<file path="config.mk">
export PLATFORM = ihp-sg13g2
export DESIGN_NAME = yasac_ctrl
export DESIGN_NICKNAME = d
export VERILOG_FILES = /design/src/rtl/yasac_pkg.sv /design/src/rtl/yasac_ctrl.sv
export SDC_FILE = /design/constraint.sdc
export NUM_CORES = 1
export LEC_CHECK = 0
export BUFFER_PORTS_ARGS = -buffer_cell sg13g2_buf_2
export CAP_MARGIN = 10
export CORE_AREA = 22 22 85 88
export DETAILED_ROUTE_END_ITERATION = 16
export DIE_AREA = 0 0 107 110
export GPL_TIMING_DRIVEN = 0
export MAX_ROUTING_LAYER = Metal4
export SYNTH_ARGS = -nofsm -noshare
export SYNTH_HDL_FRONTEND = slang
export SYNTH_SLANG_ARGS = --single-unit
</file>
<file path="constraint.sdc">
create_clock -name CLK -period 0.8 [get_ports CLK]
set_input_delay 0.04 -clock CLK [delete_from_list [all_inputs] [get_ports CLK]]
set_output_delay 0.04 -clock CLK [all_outputs]
set_load 0.01 [all_outputs]
</file>
<file path="src/rtl/yasac_pkg.sv">
// Shared definitions for the YASAC control unit: opcodes, datapath select encodings and FSM state encoding.
package yasac_pkg;

    localparam logic [3:0] OP_HALT = 4'h0;
    localparam logic [3:0] OP_LD   = 4'h1;
    localparam logic [3:0] OP_ST   = 4'h2;
    localparam logic [3:0] OP_ADD  = 4'h3;
    localparam logic [3:0] OP_SUB  = 4'h4;
    localparam logic [3:0] OP_AND  = 4'h5;
    localparam logic [3:0] OP_IN   = 4'h6;
    localparam logic [3:0] OP_OUT  = 4'h7;
    localparam logic [3:0] OP_JMP  = 4'h8;
    localparam logic [3:0] OP_JZ   = 4'h9;
    localparam logic [3:0] OP_JC   = 4'hA;

    localparam logic [1:0] ALU_ADD  = 2'd0;
    localparam logic [1:0] ALU_SUB  = 2'd1;
    localparam logic [1:0] ALU_AND  = 2'd2;
    localparam logic [1:0] ALU_PASS = 2'd3;

    localparam logic [1:0] ACC_SRC_ALU  = 2'd0;
    localparam logic [1:0] ACC_SRC_MEM  = 2'd1;
    localparam logic [1:0] ACC_SRC_PORT = 2'd2;

    typedef enum logic [2:0] {
        ST_IDLE   = 3'd0,
        ST_FETCH  = 3'd1,
        ST_DECODE = 3'd2,
        ST_EXEC   = 3'd3,
        ST_MEMRD  = 3'd4,
        ST_HALT   = 3'd5,
        ST_WAIT   = 3'd6
    } state_e;

    // Instructions that need the extra MEMRD cycle to pick up their operand.
    function automatic logic needsMemRead(input logic [3:0] op);
        return (op == OP_LD) || (op == OP_ADD) || (op == OP_SUB) || (op == OP_AND);
    endfunction

    function automatic logic [1:0] aluOpFor(input logic [3:0] op);
        case (op)
            OP_SUB:  return ALU_SUB;
            OP_AND:  return ALU_AND;
            default: return ALU_ADD;
        endcase
    endfunction

endpackage

</file>
<file path="src/rtl/yasac_ctrl.sv">
// YASAC control unit: fetch/decode/execute sequencer driving the data unit strobes.
// Define YASAC_STEP_EN to insert a single-step WAIT state before every FETCH after the first.
module yasac_ctrl
    import yasac_pkg::*;
(
    input  logic       CLK,
    input  logic       RESET,
    input  logic       START,
    input  logic       STEP,
    input  logic [3:0] OPCODE,
    input  logic       ZF,
    input  logic       CF,
    output logic       RDY,
    output logic       PC_CLR,
    output logic       PC_INC,
    output logic       PC_LD,
    output logic       IR_LD,
    output logic       ADDR_SEL,
    output logic       MEM_WE,
    output logic       PORT_WE,
    output logic       ACC_LD,
    output logic [1:0] ACC_SRC,
    output logic [1:0] ALU_OP,
    output logic       FLAG_LD,
    output logic [2:0] STATE
);

    state_e stateQ, stateD;

`ifdef YASAC_STEP_EN
    localparam state_e NEXT_INSTR = ST_WAIT;
`else
    localparam state_e NEXT_INSTR = ST_FETCH;
    logic unusedStep;
    assign unusedStep = STEP;
`endif

    always_ff @(posedge CLK or posedge RESET) begin
        if (RESET) begin
            stateQ <= ST_IDLE;
        end else begin
            stateQ <= stateD;
        end
    end

    // Strobes are decoded from the current state so that reset clears them without waiting for an edge.
    always_comb begin
        stateD   = stateQ;
        RDY      = 1'b0;
        PC_CLR   = 1'b0;
        PC_INC   = 1'b0;
        PC_LD    = 1'b0;
        IR_LD    = 1'b0;
        ADDR_SEL = 1'b0;
        MEM_WE   = 1'b0;
        PORT_WE  = 1'b0;
        ACC_LD   = 1'b0;
        ACC_SRC  = ACC_SRC_ALU;
        ALU_OP   = ALU_ADD;
        FLAG_LD  = 1'b0;

        case (stateQ)
            ST_IDLE, ST_HALT: begin
                RDY = 1'b1;
                if (START) begin
                    PC_CLR = 1'b1;
                    stateD = ST_FETCH;
                end
            end

            ST_FETCH: begin
                IR_LD  = 1'b1;
                stateD = ST_DECODE;
            end

            ST_DECODE: begin
                PC_INC = 1'b1;
                stateD = (OPCODE == OP_HALT) ? ST_HALT : ST_EXEC;
            end

            ST_EXEC: begin
                stateD = NEXT_INSTR;
                case (OPCODE)
                    OP_LD, OP_ADD, OP_SUB, OP_AND: begin
                        ADDR_SEL = 1'b1;
                        stateD   = ST_MEMRD;
                    end
                    OP_ST: begin
                        ADDR_SEL = 1'b1;
                        MEM_WE   = 1'b1;
                    end
                    OP_IN: begin
                        ADDR_SEL = 1'b1;
                        ACC_SRC  = ACC_SRC_PORT;
                        ACC_LD   = 1'b1;
                    end
                    OP_OUT: begin
                        ADDR_SEL = 1'b1;
                        PORT_WE  = 1'b1;
                    end
                    OP_JMP:  PC_LD = 1'b1;
                    OP_JZ:   PC_LD = ZF;
                    OP_JC:   PC_LD = CF;
                    default: ;
                endcase
            end

            // IR still holds the instruction, so OPCODE selects between LD and the ALU ops here.
            ST_MEMRD: begin
                ACC_LD = 1'b1;
                stateD = NEXT_INSTR;
                if (OPCODE == OP_LD) begin
                    ACC_SRC = ACC_SRC_MEM;
                end else if (needsMemRead(OPCODE)) begin
                    ACC_SRC = ACC_SRC_ALU;
                    ALU_OP  = aluOpFor(OPCODE);
                    FLAG_LD = 1'b1;
                end
            end

`ifdef YASAC_STEP_EN
            ST_WAIT: begin
                if (STEP) begin
                    stateD = ST_FETCH;
                end
            end
`endif

            default: stateD = ST_IDLE;
        endcase
    end

    assign STATE = stateQ;

endmodule
</file>
Word-level counts from Yosys, hierarchy flattened --
Index checks and enable logic that the tools add are counted.
Cells by class: mux-type cells 29, reduce and logical (&&, ||, !) cells 8, div/mod/pow operators 0, add/sub/neg operators 0, shifts and indexed selects 0, multiply operators 0, bitwise operators 0, eq/ne operators 16, magnitude comparators 0
Operator list (number):
- 1-bit 2-to-1 mux | 17
- 4-bit by 3-bit equality test with 1-bit output, second input constant | 4
- 3-bit case mux with 5 select lines | 1
- 4-bit equality test, second input constant | 3
- 3-bit 2-to-1 mux | 3
- 4-bit by 2-bit equality test with 1-bit output, second input constant | 2
- 2-bit 2-to-1 mux | 4
- 2-bit case mux with 2 select lines | 2
- 7-bit OR reduction | 1
- 3-bit by 2-bit equality test with 1-bit output, second input constant | 2
- 3-bit equality test, second input constant | 2
- 4-bit by 1-bit equality test with 1-bit output, second input constant | 1
- 4-bit logical NOT | 1
- 4-bit OR reduction | 1
- 3-bit by 1-bit equality test with 1-bit output, second input constant | 1
- 3-bit logical NOT | 1
- 1-bit logical OR | 3
- 1-bit case mux with 3 select lines | 1
- 2-bit inequality test, second input constant | 1
- 1-bit case mux with 2 select lines | 1
- 2-bit OR reduction | 1
Word-level totals: memories kept 0, output and inout port bits 17, memory bits (read-only) 0, flip-flop bits (word level) 3, latch bits 0, input bits 10, logic and storage cells 54, bits in writable memories 0

Longest topological paths before layout --
Gate-level depths: netlist (run 1).
depth after elaboration 7, gate-level depth with buffers 4, mapped depth without buffers 4

Least setup slack after synthesis (run 1) --
OpenSTA, ideal clock, no wires.
path type register to register, start register stateQ[0], in the netlist STATE[0], end register stateQ[1], in the netlist STATE[1], period minus slack after synthesis 751 ps, cell stages (with the launch flop) 4, path slack 49 ps, required time 682 ps, setup time 118 ps, data arrival time 633 ps, path buffers 0, cell sequence dfrbpq_1 inv_1 nor3_1 a21o_1
Between the ends: word-level cells in the longest chain between the ends 3, elaborated cells between the ends (all ways) 9, those cells by class eq/ne: 6; mux: 1; reduce/logical: 2
Ends and longest elaborated chain:
- start: declaration | line yasac_ctrl.sv:28 | state_e stateQ, stateD;
- start signal: assignment | line yasac_ctrl.sv:42 | stateQ <= stateD;
- 3-bit equality test or 3-bit logical NOT (tied branches) | line yasac_ctrl.sv:62 | case (stateQ)
- 2-bit OR reduction | line yasac_ctrl.sv:62
- 3-bit case mux with 5 select lines or 2-bit inequality test (tied branches)
Several ways; a longest one is shown, not always the timed one. A chain may end at the register's enable or synchronous reset.

Worst setup path after layout (run 1) --
start register stateQ[2], in the netlist STATE[2], end output PORT_WE
Between the ends: word-level cells in the longest chain between the ends 2
Ends and longest elaborated chain:
- 3-bit by 2-bit equality test with 1-bit output | line yasac_ctrl.sv:62
- 1-bit 2-to-1 mux | line yasac_ctrl.sv:62
- end: declaration | line yasac_ctrl.sv:20 | output logic PORT_WE,
Every way passes these cells.

==> impl_metrics.toml, run 1 <==
[yosys]
synth_mux_area_share_pct = 0
synth_nets = 59
synth_simple_gate_area_share_pct = 49.05
yosysUniqueCellTypes = 19
synth_compound_area_share_pct = 17.09
synth.area.top_cells = "dfrbpq_1 26%, nor3_1 9.5%, a21oi_1 6.3%, and2_1 6.3%, o21ai_1 6.3%"
netlist.area_leader.share_pct = 25.63
synth_area_leader_cell = "dfrbpq_1"
syn_inst = 49
synth-xor-area-share_pct = 2.532
synth-seq-cells = 3
synth_comb_area_leader = "simple AND/OR/NAND/NOR gates"
yosysSeqAreaShare_pct = 25.63
netlist_area_um2 = 573.4
yosysWarningCount = 1
synth.avg_cell_area_um2 = 11.70

[floorplan]
dieArea_mm2 = 0.01177
num_rows = 17
fp.coreArea_mm2 = 0.004041
die_h_um = 110
nWellTaps = 0
die_w_um = 107
initial_core_util_pct = 14.19
boundaryPins = 27

[clocking]
cts_made_buffers = 3
cts_tree = "done"
cts_sinks = 3
htree_levels = 1
insertion_delay_ns = 0.14
cts_root_buffer = "buf_2"
cts_buffer_depth = 2
cts.clk_slew.worst_paths_ns = 0.03
cts_hold_buf = 0

[drt]
ant_nets = 0
route.detailed.drc = 0
route.metal4.wl_um = 23
wl_metal3_um = 822
avgRoutedWirePerCell_um = 23.60
drtIter0Drc = 26
wirelength_mm = 2.195
wl_metal2_mm = 1.349
vias_per_cell = 5.172
first_pass_iters = 3
vias = 481

[grt]
grt_overflow = 0
grt_max_degree = 9
antenna_found_initial = 0
grt_use_total_pct = 3.509
grt_pass1_wl_mm = 3.117
grt_pass1_vias = 469

[timing]
final-max-slew-violation-count = 0
finClkSkew_ns = 0.001022
holdWs_ns = 0.1292
max_freq_mhz = 1068
tightestPinTransition_ns = 0.1527
setup_tns_ns = -1.137
setup_ws_ns = -0.1361
grt_setup_unrepaired = "true"
relSlewSlack_pct = 93.91
min_period_ns = 0.9361
setup_viol = 11
finalCritPeriodShare_pct = 117.0
hold_viol = 0
drv_fanout = 0

[pwr]
p_sw_share_pct = 37.36
p_switching_uw = 412.6
combPwrFrac_pct = 56.9
clockPowerShare_pct = 11.8
power_density_mw_per_mm2 = 1062
intPower_uw = 691.6
ir_drop_v = 0.001971
seqPwrFrac_pct = 31.4
power_leakage_nw = 192.0
total_power_mw = 1.104

[critical_path]
critPathLaunchType = "flip-flop"
crit_arrival_ns = 0.90
cp-end-kind = "output pin"
crit_type = "flip-flop to output pin"
crit_fanout = 3
critPathRequiredTime_ns = 0.76
ff2ff_setup_slack_ns = 0.04

[final_layout]
nNetsFinal = 104
area_growth_syn_to_layout_pct = 81.33
diodes = 0
post-route-util_pct = 25.73
layout_common_cells = "33 x buf_2, 8 x buf_1, 6 x inv_1"
final_common_cell = "buf_2"
drive_above_1_share_pct = 55.91
largest_reg_flops = 3

[flow_run]
max-cap-violations = 0

[placed_design]
place_congestion = 0.6128
hpwl_mm = 1.581
port_buffers = 25

[run_status]
violations = "negative setup slack"
status = "complete, but fails checks"

[hold_path]
holdCritPathClass = "input pin to flip-flop"
path summary, 6_finish.rpt:
kind	endpoint	start	cells past startpoint
max	PORT_WE	STATE[2]	6
min	STATE[2]	START	3
max reg2reg	STATE[1]	STATE[2]	5
min reg2reg	STATE[0]	STATE[1]	2
max in group asynchronous	STATE[0]	RESET	2
min in group asynchronous	STATE[2]	RESET	2
power groups by stage:
stage	clock [mW]	sequential, mW	combinational [mW]
after floorplan	0	0.347	0.234
after global placement	0	0.345	0.440
after detailed placement	0	0.347	0.449
after CTS	0.130	0.337	0.538
after global routing	0.147	0.355	0.683
final	0.130	0.346	0.628
layout make-up:
class / count / area (um^2)
Clock inverter: 1 / 5.443
Fill cell: 292 / 3001
Sequential cell: 3 / 152.4
Inverter: 6 / 34.47
Clock buffer: 3 / 27.22
Timing Repair Buffer: 40 / 368.3
Multi-Input combinational cell: 40 / 451.8
cell families after synthesis:
group                     count (synthesis)
AOI/OAI and AO/OA                        10
xor gates and xnor gates                  1
buffers and inverters                     6
DFF                                       3
and+or+nand+nor                          29
metal layers:
metal | share of wire [%] | GRT usage, %
Metal5 | 0 | -
Metal4 | 1.0 | 0
Metal3 | 37 | 2.994
Metal2 | 61 | 7.680
timing repair:
| action | 4_1_cts | 5_1_grt |
|---|---|---|
| gates resized for setup | 5 | 17 |
| setup endpoints to repair | 12 | 17 |
| setup buffers | 12 | 3 |
| pin swaps | 4 | 6 |
cell usage after synthesis:
cell type,instances
inv_1,6
nor3_1,6
a21oi_1,4
and2_1,4
nor2_1,4
o21ai_1,4
dfrbpq_1,3
nand2_1,3
nor2b_1,3
a21o_1,2
nor4_1,2
nand2b_1,1
nand2b_2,1
nand4_1,1
nor2b_2,1
nor4_2,1
or2_1,1
or3_1,1
xor2_1,1
through the flow:
| step | worst slack [ns] | area [um^2] | cells |
|---|---|---|---|
| floorplan | 0.04923 | 573.4 | 49 |
| global placement | -0.02919 | 800.2 | 74 |
| detailed placement | -0.06269 | 807.4 | 75 |
| CTS | -0.1286 | 948.9 | 91 |
| global route | -0.2126 | 1040 | 93 |
| finish | -0.1361 | 1040 | 93 |
worst max-delay path, stage by stage (launching register included):
cell and delay, ns:
dfrbpq_2 0.19, buf_2 0.08, nor2b_2 0.07, nand4_1 0.17, buf_1 0.11, nor2_2 0.04
buf_2 0.09
Power figures use the tool's default switching activity.
==> inputs of run 2 (changes only) <==
--- a/config.mk
+++ b/config.mk
@@ -5,6 +5,7 @@
 export SDC_FILE = /design/constraint.sdc
 export NUM_CORES = 1
 export LEC_CHECK = 0
+export ABC_AREA = 1
 export BUFFER_PORTS_ARGS = -buffer_cell sg13g2_buf_2
 export CAP_MARGIN = 10
 export CORE_AREA = 22 22 85 88
==> constraint.sdc (replaced) <==
create_clock -name CLK -period 0.8 [get_ports CLK]
set_input_delay 0.08 -clock CLK [delete_from_list [all_inputs] [get_ports CLK]]
set_output_delay 0.08 -clock CLK [all_outputs]
set_load 0.01 [all_outputs]
==> run 2 against run 1 <==
Effect of this change:
- the run still ends with negative setup slack unresolved
- die area did not move
- setup slack improved by 0.016 ns
- final area fell by 1.9%
- flip-flop and latch count did not move
- maximum frequency rose by 1.8%
- global-route usage did not move
- clock power rose by 7%
- clock skew rose by 0.0044 ns
- critical path depth rose by 1
- power rose by 1.9%
- routed wire length fell by 5.7%
- largest cell class unchanged
==> impl_metrics.toml, run 2 <==
[run_status]
status = "complete, but fails checks"
violations = "negative setup slack"

[critical_path]
path_buf_inv = 4
crit_family = "buffers and inverters"
critPathRequiredTime_ns = 0.72
critPathLaunchType = "flip-flop"
r2r_cells = 7
cp_slowest_cell = "dfrbpq_2"
cp-end-kind = "output pin"
crit_arrival_ns = 0.84
r2r-end = "STATE[2]"
path_cells = "inv_4, nand2_2, nor2_2, inv_2, buf_1, nor4_2, buf_2"
r2r-start = "STATE[2]"
worstSetupPathDepth = 7
crit_type = "flip-flop to output pin"
crit_fanout = 3
ff2ff_setup_slack_ns = 0.05
cpPeakStageDelay_ns = 0.20

[yosys]
synthFlopType = "dfrbpq_1"
synth-seq-cells = 3
yosysSeqAreaShare_pct = 23.48
synthTopCellsByCount = "6 x nand2_1, 6 x nor2_1, 6 x nor3_1"
yosysUniqueCellTypes = 19
synth_nets = 65
synth_area_leader_cell = "dfrbpq_1"
syn_inst = 55
netlist.area_leader.share_pct = 23.48
synth.avg_cell_area_um2 = 11.38
synth.area.top_cells = "dfrbpq_1 23%, nor3_1 8.7%, nor3_2 7.8%, nand2_1 7.0%, nand2_2 7.0%"
yosysWarningCount = 1
netlist_area_um2 = 626.0

[floorplan]
fp.coreArea_mm2 = 0.004041
nWellTaps = 0
die_h_um = 110
die_w_um = 107
initial_core_util_pct = 15.49
dieArea_mm2 = 0.01177
boundaryPins = 27
num_rows = 17

[grt]
antenna_found_initial = 0
grt_overflow = 0
grt_use_total_pct = 3.509
grt_pass1_vias = 460
grt_pass1_wl_mm = 2.988
grt_max_degree = 7

[timing]
final-max-slew-violation-count = 0
drv_fanout = 0
setup_tns_ns = -0.7749
setup_viol = 13
min_period_ns = 0.9199
max_freq_mhz = 1087
relSlewSlack_pct = 94.23
tightestPinTransition_ns = 0.1446
finalCritPeriodShare_pct = 115.0
grt_setup_unrepaired = "true"
hold_viol = 0
setup_ws_ns = -0.1199
finClkSkew_ns = 0.005397
holdWs_ns = 0.1750

[clocking]
cts_made_buffers = 3
cts_root_buffer = "buf_2"
cts_buffer_depth = 2
cts.clk_slew.worst_paths_ns = 0.04
insertion_delay_ns = 0.15
cts_tree = "done"
cts_sinks = 3
htree_levels = 1
cts_hold_buf = 0

[final_layout]
postLayoutCellArea_mm2 = 0.001020
area_growth_syn_to_layout_pct = 62.90
final_common_cell = "buf_2"
largest_reg_flops = 3
layout_common_cells = "30 x buf_2, 11 x buf_1, 6 x nor3_2, 6 x nand2_1"
nNetsFinal = 108
diodes = 0
multi_input_area_um2 = 437.3
post-route-util_pct = 25.24
seq_area_um2 = 152.4
num-fill-cells = 311
drive_above_1_share_pct = 54.64

[drt]
route.detailed.drc = 0
vias = 459
wirelength_mm = 2.069
drtIter0Drc = 42
ant_nets = 0
vias_per_cell = 4.732
avgRoutedWirePerCell_um = 21.33
first_pass_iters = 4

[hold_path]
holdCritPathClass = "input pin to async pin"

[pwr]
total_power_mw = 1.126
power_leakage_nw = 189.3
power_density_mw_per_mm2 = 1104
ir_drop_v = 0.004920

[placed_design]
hpwl_mm = 1.655
place_area_um2 = 852.8
place_congestion = 0.6122
port_buffers = 25

[flow_run]
max-cap-violations = 0
run 2: cell count changes after synthesis, sizes merged, moves of 2 or more:
cell / previous run / this run
nand2: 3 / 10
inv: 6 / 10
nor2: 4 / 8
and2: 4 / 1
nand3: 0 / 3
nor3: 6 / 9
a21oi: 4 / 2
nor2b: 4 / 2
nor4: 3 / 1
o21ai: 4 / 2
run 2: stage by stage:
step | std cells | setup WS (ns)
CTS | 93 | -0.1275
global route | 97 | -0.1842
finish | 97 | -0.1199
detailed placement | 80 | -0.01445
floorplan | 55 | 0.07973
global placement | 80 | 0.01725
run 2: layout make-up:
class	count	area share, %
clock buffers	3	2.669
clock inverters	1	0.5338
inverters	10	7.117
multi-input cells	42	42.88
flip-flops and latches	3	14.95
repair buffers	38	31.85
run 2: worst register-to-register path: cells and delay by family (launching register included):
kind	cells	stage delay, ns
buffers and inverters	3	0.18
DFF	1	0.20
and+or+nand+nor	4	0.23
run 2: cells by family (layout without fill, tap and decap cells):
group	after synthesis	after routing	synth area share, %
simple gates	37	37	57.97
flops	3	3	23.48
buf+inv	10	52	10.72
compound gates	5	5	7.826
run 2: worst max path at each step:
| stage | to | from |
|---|---|---|
| finish | MEM_WE | STATE[2] |
| global route | MEM_WE | STATE[2] |
| CTS | ACC_LD | STATE[2] |
| detailed placement | PORT_WE | STATE[0] |
| global placement | PORT_WE | STATE[0] |
| floorplan | STATE[0] | STATE[0] |
run 2: repair_timing:
item / 4_1_cts / 5_1_grt
setup buffers: 9 / 7
gates resized for setup: 6 / 5
pin swaps: 6 / 8
setup endpoints to repair: 14 / 15
run 2: where the power goes:
part | total [mW] | internal [mW] | switching, mW
clock | 0.139 | 0.0771 | 0.0618
combinational | 0.635 | 0.288 | 0.347
sequential | 0.352 | 0.302 | 0.0497
run 2: per-layer routing:
metal | vias up | GRT usage, % | routed length (um)
Metal1 | 264 | - | -
Metal2 | 191 | 7.761 | 1297
Metal3 | 4 | 2.930 | 750
Metal4 | 0 | 0 | 21
Metal5 | - | - | 0
==> inputs of run 3 (changes only) <==
--- a/config.mk
+++ b/config.mk
@@ -13,6 +13,7 @@
 export DIE_AREA = 0 0 107 110
 export GPL_TIMING_DRIVEN = 0
 export MAX_ROUTING_LAYER = Metal4
+export SETUP_SLACK_MARGIN = 0.1
 export SYNTH_ARGS = -nofsm -noshare
 export SYNTH_HDL_FRONTEND = slang
 export SYNTH_SLANG_ARGS = --single-unit
==> run 3 against run 2 <==
Effect of this change:
- the run still ends with negative setup slack unresolved
- via count up 0.65%
- die area did not move
- combinational power grew 3.3%
- sequential share of layout area shrank 0.26 points
- global-route usage decreased by 0.22 points
- first-iteration DRC count down 19%
- cell count unchanged
- critical path depth is the same
- worst hold slack better by 0.014 ns
- critical path type unchanged
- critical endpoint is now PC_CLR
- largest cell class unchanged
==> impl_metrics.toml, run 3 (synthesis results as in run 2) <==
[run_status]
status = "complete, but fails checks"
violations = "negative setup slack"

[timing]
max_freq_mhz = 1145
hold_viol = 0
finalCritPeriodShare_pct = 109.2
grt_setup_unrepaired = "true"
tightestPinTransition_ns = 0.1437
relSlewSlack_pct = 94.27
holdWs_ns = 0.1887
setup_ws_ns = -0.07362
finClkSkew_ns = 0.0002302
setup_viol = 11
final-max-slew-violation-count = 0
min_period_ns = 0.8736
drv_fanout = 0

[floorplan]
boundaryPins = 27
dieArea_mm2 = 0.01177
num_rows = 17
die_h_um = 110
fp.coreArea_mm2 = 0.004041
nWellTaps = 0
initial_core_util_pct = 15.49
die_w_um = 107

[clocking]
cts_tree = "done"
insertion_delay_ns = 0.13
htree_levels = 1
cts_sinks = 3
cts.clk_slew.worst_paths_ns = 0.03
cts_made_buffers = 3
cts_root_buffer = "buf_2"
cts_buffer_depth = 2

[final_layout]
final_common_cell = "buf_2"
nNetsFinal = 108
diodes = 0
post-route-util_pct = 25.68
stdcell_count = 97
postLayoutCellArea_mm2 = 0.001038
layout_common_cells = "29 x buf_2, 11 x buf_1, 7 x nor3_2"
area_growth_syn_to_layout_pct = 65.80
largest_reg_flops = 3
drive_above_1_share_pct = 55.67

[pwr]
p_switching_uw = 452.5
combPwrFrac_pct = 58.1
intPower_uw = 675.7
ir_drop_v = 0.006967
power_leakage_nw = 188.4
clockPowerShare_pct = 10.6
power_density_mw_per_mm2 = 1087
seqPwrFrac_pct = 31.3
p_sw_share_pct = 40.10

[critical_path]
critPathRequiredTime_ns = 0.72
crit_fanout = 3
crit_type = "flip-flop to output pin"
critPathLaunchType = "flip-flop"
cp-end-kind = "output pin"
crit_arrival_ns = 0.79

[drt]
avgRoutedWirePerCell_um = 21.07
wirelength_mm = 2.044
ant_nets = 0
route.detailed.drc = 0
drtIter0Drc = 34
vias = 462
vias_per_cell = 4.763
first_pass_iters = 2

[grt]
grt_use_total_pct = 3.285
grt_pass1_vias = 470
grt_max_degree = 7
antenna_found_initial = 0
grt_overflow = 0
grt_pass1_wl_mm = 2.988

[hold_path]
holdCritPathClass = "input pin to async pin"

[placed_design]
place_congestion = 0.6145
port_buffers = 25
dp_cells = 80
hpwl_mm = 1.704
place_area_um2 = 867.3

[flow_run]
max-cap-violations = 0
-- run 3: layout make-up --
| cell class | instances | area [um^2] |
|---|---|---|
| fillers | 307 | 3003 |
| multi-input cells | 42 | 444.5 |
| repair buffers | 38 | 339.3 |
| flip-flops and latches | 3 | 152.4 |
| inverters | 10 | 68.95 |
| clock buffers | 3 | 27.22 |
| clock inverters | 1 | 5.443 |
-- run 3: critical path, stage by stage, from the launching register on --
cell	delay [ns]
dfrbpq_2	0.20
inv_4	0.03
nand2_2	0.04
buf_1	0.08
inv_2	0.04
nor3_2	0.09
and2_1	0.11
buf_2	0.08
-- run 3: worst paths after layout --
path	start	to	slack [ns]	depth (start not counted)
max	STATE[2]	PC_CLR	-0.07	7
min	RESET	STATE[0]	0.19	2
max reg2reg	STATE[2]	STATE[2]	0	6
min reg2reg	STATE[1]	STATE[1]	0.40	2
max in group asynchronous	RESET	STATE[1]	0.59	2
min in group CLK	START	STATE[2]	0.22	4
-- run 3: through the flow --
| step | setup slack, ns | TNS [ns] | power (mW) |
|---|---|---|---|
| 5_1_grt | -0.1523 | -1.269 | 1.213 |
| 3_3_place_gp | 0.004656 | 0 | 0.8464 |
| 6_report | -0.07362 | -0.3546 | 1.128 |
| 4_1_cts | -0.09151 | -0.5091 | 1.108 |
| 3_5_place_dp | -0.01389 | -0.01697 | 0.8647 |
| 2_1_floorplan | 0.07973 | 0 | 0.6320 |
-- run 3: repair_timing --
action | CTS | global route
endpoints found under the setup margin | 17 | 17
hold buffers | 0 | 0
setup buffers | 11 | 2
pin swaps | 6 | 6
gates resized for setup | 8 | 2
-- run 3: power groups by stage --
stage / clock (mW) / combinational [mW] / sequential, mW
floorplan: 0 / 0.273 / 0.359
global placement: 0 / 0.491 / 0.355
detailed placement: 0 / 0.506 / 0.359
CTS: 0.122 / 0.636 / 0.350
global route: 0.133 / 0.719 / 0.361
finish: 0.120 / 0.656 / 0.353
-- run 3: per-layer routing --
layer   GRT usage, %  wire (um)  up-vias
Metal1             -          -      266
Metal2         6.904       1314      194
Metal3         3.025        723        2
Metal4             0          5        0
Metal5             -          0        -
